**src/rtl/core_ctrl.sv**
```systemverilog
// core_ctrl: pipeline control stage downstream of core_ex.
// Owns the PC register and arbitrates jump/hold requests and the external bus stall,
// driving the fetch address, pipeline hold and if_id/id_ex flushes.
// Optional feature: define CORE_CTRL_JUMP_CNT_EN to add jump_cnt_out, a running
// count of accepted jumps.
module core_ctrl #(
    parameter logic [31:0] RST_ADDR     = 32'h0000_0000,
    parameter int          FLUSH_CYCLES = 2
) (
    input  logic        clk,
    input  logic        rst,
    input  logic        jump_flag_in,
    input  logic [31:0] jump_addr_in,
    input  logic        hold_flag_in,
    input  logic        hold_bus_in,
    output logic [31:0] pc_out,
    output logic        pc_valid_out,
    output logic        hold_out,
    output logic        flush_if_id_out,
    output logic        flush_id_ex_out,
`ifdef CORE_CTRL_JUMP_CNT_EN
    output logic [31:0] jump_cnt_out,
`endif
    output logic [1:0]  state_out
);

    localparam logic [1:0] ST_BOOT  = 2'd0;
    localparam logic [1:0] ST_RUN   = 2'd1;
    localparam logic [1:0] ST_FLUSH = 2'd2;
    localparam logic [1:0] ST_HOLD  = 2'd3;

    // Counter value after a jump: the jump cycle itself already counts as one flush cycle.
    localparam logic [2:0] CNT_RELOAD = 3'(FLUSH_CYCLES - 1);
    localparam logic [1:0] ST_AFTER_JUMP = (FLUSH_CYCLES > 1) ? ST_FLUSH : ST_RUN;

    logic [1:0]  state;
    logic [2:0]  cnt;
    logic [31:0] pc;
    logic        pc_valid;
    logic        jump;
    logic        hold;
    logic [31:0] jump_target;
    logic [31:0] pc_next_seq;

    // Request decode: jump beats hold, and BOOT ignores both.
    always_comb begin
        jump        = 1'b0;
        hold        = 1'b0;
        jump_target = {jump_addr_in[31:2], jump_addr_in[1:0] & 2'b00};
        pc_next_seq = pc + 32'd4;
        if (state != ST_BOOT) begin
            jump = jump_flag_in;
            hold = (hold_flag_in | hold_bus_in) & ~jump_flag_in;
        end
    end

    // PC, valid flag, flush counter and FSM state.
    always_ff @(posedge clk or negedge rst) begin
        if (!rst) begin
            state    <= ST_BOOT;
            cnt      <= 3'd0;
            pc       <= RST_ADDR;
            pc_valid <= 1'b0;
        end else begin
            case (state)
                ST_BOOT: begin
                    state    <= ST_RUN;
                    pc_valid <= 1'b1;
                end
                ST_RUN: begin
                    if (jump) begin
                        pc    <= jump_target;
                        cnt   <= CNT_RELOAD;
                        state <= ST_AFTER_JUMP;
                    end else if (hold) begin
                        state <= ST_HOLD;
                    end else begin
                        pc <= pc_next_seq;
                    end
                end
                ST_FLUSH: begin
                    if (jump) begin
                        pc    <= jump_target;
                        cnt   <= CNT_RELOAD;
                        state <= ST_AFTER_JUMP;
                    end else if (!hold) begin
                        pc  <= pc_next_seq;
                        cnt <= cnt - 3'd1;
                        if (cnt <= 3'd1) begin
                            state <= ST_RUN;
                        end
                    end
                end
                default: begin
                    if (jump) begin
                        pc    <= jump_target;
                        cnt   <= CNT_RELOAD;
                        state <= ST_AFTER_JUMP;
                    end else if (!hold) begin
                        pc    <= pc_next_seq;
                        state <= ST_RUN;
                    end
                end
            endcase
        end
    end

`ifdef CORE_CTRL_JUMP_CNT_EN
    logic [31:0] jump_cnt;

    // Count every accepted jump; wraps silently at 2^32.
    always_ff @(posedge clk or negedge rst) begin
        if (!rst) begin
            jump_cnt <= 32'd0;
        end else if (jump) begin
            jump_cnt <= jump_cnt + 32'd1;
        end
    end

    assign jump_cnt_out = jump_cnt;
`endif

    assign pc_out          = pc;
    assign pc_valid_out    = pc_valid;
    assign state_out       = state;
    assign hold_out        = hold;
    assign flush_if_id_out = jump | (state == ST_FLUSH) | (state == ST_BOOT);
    assign flush_id_ex_out = jump | (state == ST_BOOT);

endmodule

```
**config.mk**
```make
export PLATFORM = ihp-sg13g2
export DESIGN_NAME = core_ctrl
export DESIGN_NICKNAME = d
export VERILOG_FILES = /design/src/rtl/core_ctrl.sv
export SDC_FILE = /design/constraint.sdc
export NUM_CORES = 1
export LEC_CHECK = 0
export ABC_AREA = 1
export BUFFER_PORTS_ARGS = -buffer_cell sg13g2_buf_2
export CAP_MARGIN = 20
export CORE_UTILIZATION = 35
export DETAILED_ROUTE_END_ITERATION = 16
export GPL_TIMING_DRIVEN = 0
export MAX_ROUTING_LAYER = Metal4
export PLACE_DENSITY = 0.56
export SLEW_MARGIN = 20
export SYNTH_ARGS = -nofsm -noshare
export SYNTH_HDL_FRONTEND = slang
export SYNTH_SLANG_ARGS = --single-unit
```
**constraint.sdc**
```tcl
create_clock -name clk -period 4.8 [get_ports clk]
set_clock_uncertainty 0.2 [all_clocks]
set_input_delay 0 -clock clk [delete_from_list [all_inputs] [get_ports clk]]
set_output_delay 0 -clock clk [all_outputs]
set_load 0.02 [all_outputs]
```
==> results.md, run 1 <==
- Input/output buffers: 70
- CP delay by family, top: simple AND/OR/NAND/NOR gates
- Largest family of logic cells by synthesized area: compound AO/OA/AOI/OAI gates
- Vias in the first global route: 2388
- CTS Root Cell: buf_4
- RePlAce Congestion: 0.6454
- Hold Path Class: input port to flip-flop
- Vias: 2248
- Simple-Gate Fraction of Synth Area: 17.47%
- Post-synthesis cell count: 263
- Fill cells: 675
- Register Area: 0.001764 mm²
- Global-route wire length before repair: 15.56 mm
- Total GRT Usage: 9.955%
- Syn Area/Cell: 14.57 µm²
- Diodes inserted: 0
- Largest net degree at the start of global routing: 9
- Most common cell after layout, fill and taps aside: buf_2
- Reg2Reg Depth: 14
- Outcome: complete, no violations
- Cell accounting for the most synthesized area: dfrbpq_1
- Fin Setup TNS: 0 ns
- Post-synthesis xor/xnor area fraction: 4.546%
- Seq/Total Area, Yosys: 46.03%
- Final worst setup slack: 1.931 ns
- RSZ-0062 raised after global routing: no
- Crit path launch: pc_out[2]
- WS Path Type: flip-flop to flip-flop
- Layout cell share with drive strength beyond 1: 22.03%
- Clock-pin slew on the worst setup and hold paths: 0.04 ns
- Reg2reg start: pc_out[2]
- Slowest stage delay, CP: 0.29 ns
- Post-synthesis compound-gate area fraction: 24.14%
- Mux cell area share after synthesis: 0%
- Critical-path cell list: nand2_2 > nor3_2 > nand4_1 > nor3_2 > nand4_1 > nor3_2 > nand3_1 > nor3_2 > nand3_1 > nor3_2 > nand2b_1 > nand3_1 > nand2b_1 > nand2_1
- Worst slack, placed: 1.993 ns
- CP startpoint kind: flip-flop
- Area of the multi-input gates: 0.001769 mm²
- Slew headroom: 87.08%
- Setup violators final: 0
- Post-Syn Area: 0.003832 mm²
- Max-fanout violation count: 0
- I/O pins: 75
- Yosys top cell area share: 46.03%
- FMAX: 348.6 MHz
- Post-CTS Resized: 0
- Die width: 139.6 µm
- Core footprint: 0.01063 mm²
- WP buf/inv: 0
- Initial antenna violation count: 0
- Number of synthesized register bits: 36
- Worst VDD drop: 1792 µV
- Worst slew pin tran: 0.3240 ns
- Clk Latency, worst-skew pair: 0.22 ns
- Die area: 0.01950 mm²
- Final WL: 9.901 mm
- Worst R2R Setup Slack: 1.93 ns
- Critical Path Stages: 14
- DRT Pass-1 Iters: 4
- First DRT Iteration DRCs: 164
- Max-Cap Viols: 0
- Largest cells by area after synthesis: dfrbpq_1 46%, o21ai_1 11%, nand2_1 5.5%, a21o_1 5.0%, a21oi_1 5.0%
- Vias/cell: 5.564
- CTS buffer count: 9
- Cell variety after synth: 24
- Fin. Hold Viols: 0
- TritonCTS clock tree: built
- Final period utilization: 59.76%
- Synth warn: 1
- Initial core utilization: 36.05%
- Reg-to-Reg End: pc_out[30]
- Slowest CP cell: nand4_1
- Row cnt: 27
- H-Tree Depth: 3
- Fin. max-slew vios: 0
- CTS Sinks: 36
- DRC: 0
- Remaining Overflow, GRT: 0
- Worst setup endpoint: pc_out[30]
- ANT nets after route: 0
- Fin crit period: 2.869 ns
- Maximum clock path buffer count: 2
- Final HPWL DP: 7.679 mm
- Most frequent cells in the layout: 70 x buf_2, 48 x o21ai_1, 39 x dlygate4sd3_1
- WP data arrival: 2.78 ns
- Wirelength per Cell: 24.51 µm
- Static Leak: 0.3541 µW
- P&R area growth vs syn: 40.77%
- Crit end category: flip-flop
- Most common cell on crit path: nor3_2
- N_taps: 0
- CP max FO: 5
- Power Density: 260.4 mW/mm²
- Die Span Y: 139.6 µm
- NumNets Final: 439
- Worst EP required: 4.71 ns
==> stage by stage <==
step	total power, µW	utilization, %	hold WS (ns)	instances	instance area, µm²
global route	1501	50.74	0.06196	404	5394
global placement	1207	42.09	-0.02162	334	4474
finish	1405	50.74	0.03848	404	5394
CTS	1415	50.74	0.02287	404	5394
floorplan	1008	-	-0.1030	264	3839
detailed placement	1233	43.32	-0.01095	352	4605
==> synthesized netlist by cell type, drive strengths merged <==
library cell and number:
nor2 13, xnor2 12, nand4 2, or2 1
o21ai 48, nand2b 9, tielo 1, buf 14
nand3b 1, a21oi 21, a22oi 10, inv 29
dfrbpq 36, nor4 1, nand3 11, nor3 7
and2 2, a21o 15, nand2 30
==> timing repair <==
item / 4_1_cts / 5_1_grt
endpoints found under the hold margin: 35 / 0
setup buffers: 0 / 0
hold buffers: 39 / 0
==> worst register-to-register path, stage by stage (launching register included) <==
cell,delay (ns)
dfrbpq_1,0.21
nand2_2,0.08
nor3_2,0.13
nand4_1,0.28
nor3_2,0.19
nand4_1,0.29
nor3_2,0.23
nand3_1,0.25
nor3_2,0.18
nand3_1,0.26
nor3_2,0.17
nand2b_1,0.11
nand3_1,0.07
nand2b_1,0.06
nand2_1,0.04
==> area by class of cell <==
| type | instances | share of cell area, % |
|---|---|---|
| multi-input cells | 183 | 32.80 |
| flip-flops and latches | 36 | 32.69 |
| repair buffers | 127 | 26.00 |
| inverters | 29 | 2.960 |
| plain buffers | 14 | 2.455 |
| clock buffers | 9 | 2.422 |
| clock inverters | 4 | 0.4036 |
| tie cells | 2 | 0.2691 |
==> how the worst min path moves through the flow <==
stage	slack, ns	startpoint	depth (start not counted)	to
3_5_place_dp	-0.01	jump_addr_in[2]	3	pc_out[2]
3_3_place_gp	-0.02	jump_addr_in[2]	3	pc_out[2]
6_report	0.04	hold_flag_in	6	cnt[2]
4_1_cts	0.02	hold_flag_in	6	cnt[2]
5_1_grt	0.06	hold_flag_in	6	cnt[2]
2_1_floorplan	-0.10	rst	0	cnt[0]
==> metal layers <==
layer	vias to the layer above	wire length (µm)	GRT usage, %
Metal3	55	4461	11.26
Metal2	995	5074	17.99
Metal5	-	0	-
Metal4	0	365	0.1916
Metal1	1198	-	-
==> kinds of logic after synthesis <==
logic type | after synthesis
buffers and inverters | 43
flip-flops | 36
XOR/XNOR | 12
AO/OA/AOI/OAI | 94
AND/OR/NAND/NOR | 77
other | 1
==> where the power goes <==
part | total (µW) | internal, µW | switching, µW
Combinational | 586 | 246 | 340
Sequential | 675 | 598 | 77.0
Clock | 144 | 71.2 | 72.7
Total | 1400 | 915 | 489
==> flip-flops by register name, summed over array words and instances, names as in the netlist <==
name	cells
pc_out	30
cnt	3
state_out	2
pc_valid_out	1
Note: power is estimated with default switching activity, not from simulation.
==> inputs of run 2 (changes only) <==
Settings changed: PLACE_DENSITY 0.56 to 0.58.
Clock period 4.8 ns to 2.6 ns, I/O delays scaled along.
==> run 2 against run 1 <==
  * Hold slack lost 0.043 ns
  * Core utilization increased by 0.92 points
  * Combinational power increased by 86%
  * Total power grew 86%
  * Largest power group unchanged
  * The run now ends with hold timing unresolved
  * First-iteration DRC count is 4.3% higher
  * Via count is 3.4% higher
  * Critical path depth is 2 higher
  * Sequential cell count stayed put
  * Die area is the same
  * Cell area increased by 1.8%
==> results.md, run 2 (same netlist as run 1, synthesis figures left out) <==
- FMAX: 407.3 MHz (+17%)
- Maximum clock path buffer count: 2 (unchanged)
- Number of flip-flops in the largest register: 30 (unchanged)
- Die width: 139.6 µm (unchanged)
- ANT nets after route: 0 (unchanged)
- Vias/cell: 5.547 (-0.32%)
- Max-fanout violation count: 0 (unchanged)
- Fin crit period: 2.455 ns (-0.4133 ns)
- Max-Cap Viols: 0 (unchanged)
- Clock-pin slew on the worst setup and hold paths: 0.04 ns (about the same)
- Worst slew pin tran: 0.3738 ns (+0.04978 ns)
- CTS Sinks: 36 (unchanged)
- Vias in the first global route: 2440 (+2.2%)
- Fin Setup TNS: 0 ns (unchanged)
- I/O pins: 75 (unchanged)
- Layout cell share with drive strength beyond 1: 22.20% (+0.17 points)
- NumNets Final: 454 (+3.4%)
- Most common cell after layout, fill and taps aside: buf_2
- Diodes inserted: 0 (unchanged)
- Input/output buffers: 70 (unchanged)
- Row cnt: 27 (unchanged)
- Fin. Hold Viols: 2 (+2)
- CP startpoint kind: flip-flop
- Remaining Overflow, GRT: 0 (unchanged)
- Outcome: complete, but fails checks
- Hold Path Class: input port to async pin
- Initial core utilization: 36.05% (unchanged)
- RePlAce Congestion: 0.6819 (+5.7%)
- Die Span Y: 139.6 µm (unchanged)
- WS Path Type: flip-flop to flip-flop
- Crit end category: flip-flop
- Final HPWL DP: 7.864 mm (+2.4%)
- Fin. max-slew vios: 0 (unchanged)
- Worst EP required: 2.51 ns (-2.20 ns)
- N_taps: 0 (unchanged)
- Static Leak: 0.3545 µW (+0.12%)
- Core footprint: 0.01063 mm² (unchanged)
- Setup violators final: 0 (unchanged)
- Power Density: 476.7 mW/mm² (+83%)
- Largest net degree at the start of global routing: 9 (unchanged)
- P&R area growth vs syn: 43.32%
- TritonCTS clock tree: built
- H-Tree Depth: 3 (unchanged)
- Vias: 2324 (+3.4%)
- Placed Cells: 351 (-0.28%)
- CTS buffer count: 9 (unchanged)
- DRT Pass-1 Iters: 6 (+2)
- Final WL: 10.48 mm (+5.9%)
- CP max FO: 4 (-1)
- Smallest hold slack: -0.004701 ns (-0.04318 ns)
- Wirelength per Cell: 25.02 µm (+2.1%)
- Die area: 0.01950 mm² (unchanged)
- Global-route wire length before repair: 15.65 mm (+0.55%)
- Total GRT Usage: 10.17% (+0.22 points)
- First DRT Iteration DRCs: 171 (+4.3%)
- Most frequent cells in the layout: 72 x buf_2, 48 x o21ai_1, 44 x buf_1
- Slew headroom: 85.09% (-2.0 points)
- CTS Root Cell: buf_4
- Final period utilization: 94.44% (+35 points)
- Fin cells: 419 (+3.7%)
- Worst VDD drop: 5013 µV (+180%)
- Fill cells: 641 (-5.0%)
- Initial antenna violation count: 0 (unchanged)
- Failing checks: hold timing
- WP data arrival: 2.37 ns (-0.41 ns)
- Clk Latency, worst-skew pair: 0.23 ns (about the same)
- DRC: 0 (unchanged)
## run 2: cell count changes in the layout (fill, tap and decap cells not counted)
cell / change
dlygate4sd3_1: -2
dfrbpq_1: -2
buf_2: +2
dfrbpq_2: +2
buf_1: +15
## run 2: metal layers
layer / GRT usage, % / up-vias / routed length (µm)
Metal1: - / 1224 / -
Metal5: - / - / 0
Metal3: 11.51 / 59 / 4676
Metal2: 18.42 / 1041 / 5441
Metal4: 0.1437 / 0 / 366
## run 2: where the power goes
part	total [µW]	switching, µW	internal, µW
combinational	1090	642	453
clock	273	141	132
sequential	1250	144	1110
## run 2: cell type report
class / count / area (µm²) / share of cell area [%]
clock buffer: 9 / 130.6 / 2.379
tie: 2 / 14.52 / 0.2643
clock inverter: 4 / 21.77 / 0.3964
buffer: 14 / 132.5 / 2.412
inverter: 29 / 159.7 / 2.907
sequential: 36 / 1767 / 32.18
multi-input combinational: 183 / 1769 / 32.21
timing repair buffer: 142 / 1497 / 27.25
## run 2: worst max-delay path: stages (launching register included)
cell	delay [ns]
dfrbpq_1	0.20
inv_1	0.06
nor3_2	0.14
nand4_1	0.19
nor3_2	0.19
nand4_1	0.20
nor3_2	0.16
nand3_1	0.11
buf_2	0.12
nor3_2	0.14
nand3_1	0.17
nor3_2	0.17
nand2_1	0.08
nand2_1	0.04
nand3_1	0.07
nand2_1	0.05
nand2_1	0.05
## run 2: through the flow
step / utilization [%] / power [µW] / worst slack [ns] / cell area, µm² / hold slack (ns)
2_1_floorplan: - / 1861 / 0.2146 / 3839 / -0.1030
3_3_place_gp: 42.09 / 2226 / -0.1439 / 4474 / -0.02342
3_5_place_dp: 43.25 / 2283 / -0.1870 / 4598 / -0.01763
4_1_cts: 50.59 / 2607 / 0.06919 / 5378 / 0.01026
5_1_grt: 51.66 / 2786 / -0.07528 / 5492 / 0.02571
6_report: 51.66 / 2618 / 0.1446 / 5492 / -0.004701
## run 2: final timing paths
kind,from,end,slack [ns],cells past startpoint
worst max-delay path,pc_out[4],pc_out[31],0.14,16
worst max register to register,pc_out[4],pc_out[31],0.14,16
worst min register to register,pc_valid_out,pc_valid_out,0.10,1
worst min-delay path,rst,pc_out[23],-0.005,2
max in group asynchronous,rst,pc_out[28],1.90,3
min in group clk,hold_flag_in,cnt[2],0.05,6
## run 2: repair_timing
item,in CTS,in global routing
endpoints found under the hold margin,34,0
setup buffers,3,15
pin swaps,4,11
hold buffers,37,0
endpoints found under the setup margin,6,6
gates resized for setup,0,2
==> inputs of run 3 (changes only) <==
Settings changed: PLACE_DENSITY 0.58 to 0.62.
Clock period 2.6 ns to 2 ns, I/O delays scaled along.
==> run 3 against run 2 <==
  * The flow finishes with violations (setup timing)
  * Register-to-register slack worse by 0.35 ns
  * Worst setup slack worse by 0.35 ns
  * Cell count rose by 2.9%
  * Sequential power up 30%
  * Core utilization is 1.0 points higher
  * Sequential share of layout area shrank 0.57 points
  * Wire length grew 2.0%
  * Combinational power increased by 36%
  * Critical path type unchanged
==> results.md, run 3 (same netlist as run 1, synthesis figures left out) <==
- Outcome: complete, but fails checks
- Failing checks: setup timing
- Wirelength per Cell: 24.82 µm (-0.81%)
- Row cnt: 27 (unchanged)
- Worst slew pin tran: 0.3566 ns (-0.01717 ns)
- Vias/cell: 5.594 (+0.86%)
- P&R area growth vs syn: 46.21%
- Design area: 0.005603 mm² (+2.0%)
- DRT Pass-1 Iters: 4 (-2)
- Critical-path cell list: inv_2 > nor3_2 > buf_1 > nand4_1 > nor3_2 > nand4_1 > nor3_2 > nand3_1 > nor3_2 > nand3_1 > nor3_2 > nand2_1 > nand2_1 > nand3_1 > nand2_1 > nand2_1
- ANT nets after route: 0 (unchanged)
- Die area: 0.01950 mm² (unchanged)
- CP max FO: 4 (unchanged)
- DRC: 0 (unchanged)
- Crit end category: flip-flop
- Hold Path Class: input port to flip-flop
- Min-delay src: hold_flag_in
- Fin Setup TNS: -1.287 ns (-1.287 ns)
- Worst VDD drop: 4285 µV (-15%)
- Largest net degree at the start of global routing: 9 (unchanged)
- Reg-to-Reg End: pc_out[31]
- Clock-pin slew on the worst setup and hold paths: 0.04 ns (about the same)
- Slowest stage delay, CP: 0.20 ns (about the same)
- RePlAce Congestion: 0.6471 (-5.1%)
- Remaining Overflow, GRT: 0 (unchanged)
- Final worst setup slack: -0.2026 ns (-0.3472 ns)
- Hold Path End: cnt[2]
- Global-route wire length before repair: 16.73 mm (+6.9%)
- Final period utilization: 110.1% (+16 points)
- Most common cell on crit path: nor3_2
- Logic pwr share: 42.5% (+0.7 points)
- Net Sw Frac: 35.53% (+0.11 points)
- Fin util: 52.71% (+1.0 points)
- Internal: 2248 µW (+33%)
- Static Leak: 0.3457 µW (-2.5%)
- Most common cell after layout, fill and taps aside: buf_2
- Slowest CP cell: dfrbpq_2
- FMAX: 454.0 MHz (+11%)
- Power Density: 622.5 mW/mm² (+31%)
- Worst R2R Setup Slack: -0.20 ns (-0.35 ns)
- WP data arrival: 2.12 ns (-0.25 ns)
- WS Path Type: flip-flop to flip-flop
- NumNets Final: 463 (+2.0%)
- N_taps: 0 (unchanged)
- I/O pins: 75 (unchanged)
- Slew headroom: 85.78% (+0.69 points)
- Crit path launch: pc_out[4]
- Setup violators final: 9 (+9)
- First DRT Iteration DRCs: 165 (-3.5%)
- Input/output buffers: 70 (unchanged)
- Die Span Y: 139.6 µm (unchanged)
- Fin. Hold Viols: 0 (-2)
- CTS Sinks: 36 (unchanged)
- Max-Cap Viols: 0 (unchanged)
- Final HPWL DP: 7.718 mm (-1.8%)
- Min-Delay Path Depth: 6
- Layout cell share with drive strength beyond 1: 25.06% (+2.9 points)
- H-Tree Depth: 3 (unchanged)
- Area after DPL: 0.004612 mm² (+0.32%)
- Sequential share of power: 46.6% (-1.1 points)
- Fin. max-slew vios: 0 (unchanged)
- Most frequent cells in the layout: 79 x buf_2, 50 x buf_1, 48 x o21ai_1
- Initial core utilization: 36.05% (unchanged)
- Worst EP required: 1.92 ns (-0.59 ns)
- Number of flip-flops in the largest register: 30 (unchanged)
- Reg2Reg Depth: 16 (unchanged)
- Reg2reg start: pc_out[4]
- Max-fanout violation count: 0 (unchanged)
- Vias: 2411 (+3.7%)
- RSZ-0062 raised after global routing: yes
- Core footprint: 0.01063 mm² (unchanged)
- NetSw: 1239 µW (+34%)
- CP startpoint kind: flip-flop
- CTS buffer count: 9 (unchanged)
- Diodes inserted: 0 (unchanged)
- CTS Root Cell: buf_4
- Fin crit period: 2.203 ns (-0.2528 ns)
- TritonCTS clock tree: built
- Clock Power Share: 10.8% (+0.4 points)
- Final WL: 10.70 mm (+2.0%)
- Initial antenna violation count: 0 (unchanged)
- Fill cells: 650 (+1.4%)
- Die width: 139.6 µm (unchanged)
- Clk Latency, worst-skew pair: 0.23 ns (about the same)
- Vias in the first global route: 2504 (+2.6%)
- Maximum clock path buffer count: 2 (unchanged)
- Total GRT Usage: 10.79% (+0.62 points)
-- run 3: cell count changes in the layout (fill, tap and decap cells not counted), sizes merged --
cell / previous run / this run
buf: 128 / 141
dlygate4sd3: 37 / 36
-- run 3: repair_timing --
action                                 4_1_cts  5_1_grt
pin swaps                                   11       10
endpoints found under the hold margin       36        0
setup buffers                               35        5
gates resized for setup                      6       11
setup endpoints to repair                   16       21
hold buffers                                36        0
-- run 3: area by class of cell --
cell class,count,area [µm²],share of cell area (%)
Timing Repair Buffer,151,1566,27.95
Inverter,29,163.3,2.915
Multi-Input combinational cell,183,1782,31.80
Buffer,14,132.5,2.364
Tie cell,2,14.52,0.2591
Clock buffer,12,152.4,2.720
Sequential cell,36,1771,31.61
Clock inverter,4,21.77,0.3886
-- run 3: per-stage QoR --
step                      power, µW  hold WS (ns)  setup slack (ns)  cells
after floorplan                2427       -0.1030           -0.3416    264
after global routing           3713       0.04279           -0.3521    431
after detailed placement       2968      -0.01436           -0.7776    352
final                          3488       0.04372           -0.2026    431
after global placement         2897      -0.02086           -0.7209    334
after CTS                      3474       0.02260           -0.2417    437
-- run 3: worst max path at each step --
stage	end	slack, ns	depth (start not counted)
after global routing	pc_out[30]	-0.35	15
after global placement	pc_out[30]	-0.72	14
after CTS	pc_out[31]	-0.24	15
after floorplan	pc_out[30]	-0.34	14
final	pc_out[31]	-0.20	16
after detailed placement	pc_out[31]	-0.78	15
-- run 3: worst max-delay path: cells and delay by family, from the launching register on --
| kind | cells | cell delay [ns] |
|---|---|---|
| flip-flops | 1 | 0.20 |
| buffers and inverters | 2 | 0.12 |
| AND/OR/NAND/NOR | 14 | 1.56 |
-- run 3: power by group through the flow --
stage	logic [µW]	registers, µW	clock network, µW
3_5_place_dp	1330	1640	0
4_1_cts	1470	1620	385
3_3_place_gp	1270	1630	0
2_1_floorplan	653	1770	0
5_1_grt	1630	1670	416
6_report	1480	1630	377
-- run 3: routing by layer --
layer	wire length, µm	track usage [%]	up-vias	share of wire [%]
Metal4	233	0.2635	0	2.2
Metal3	4668	11.95	63	44
Metal1	-	-	1252	-
Metal5	0	-	-	0
Metal2	5795	19.78	1096	54
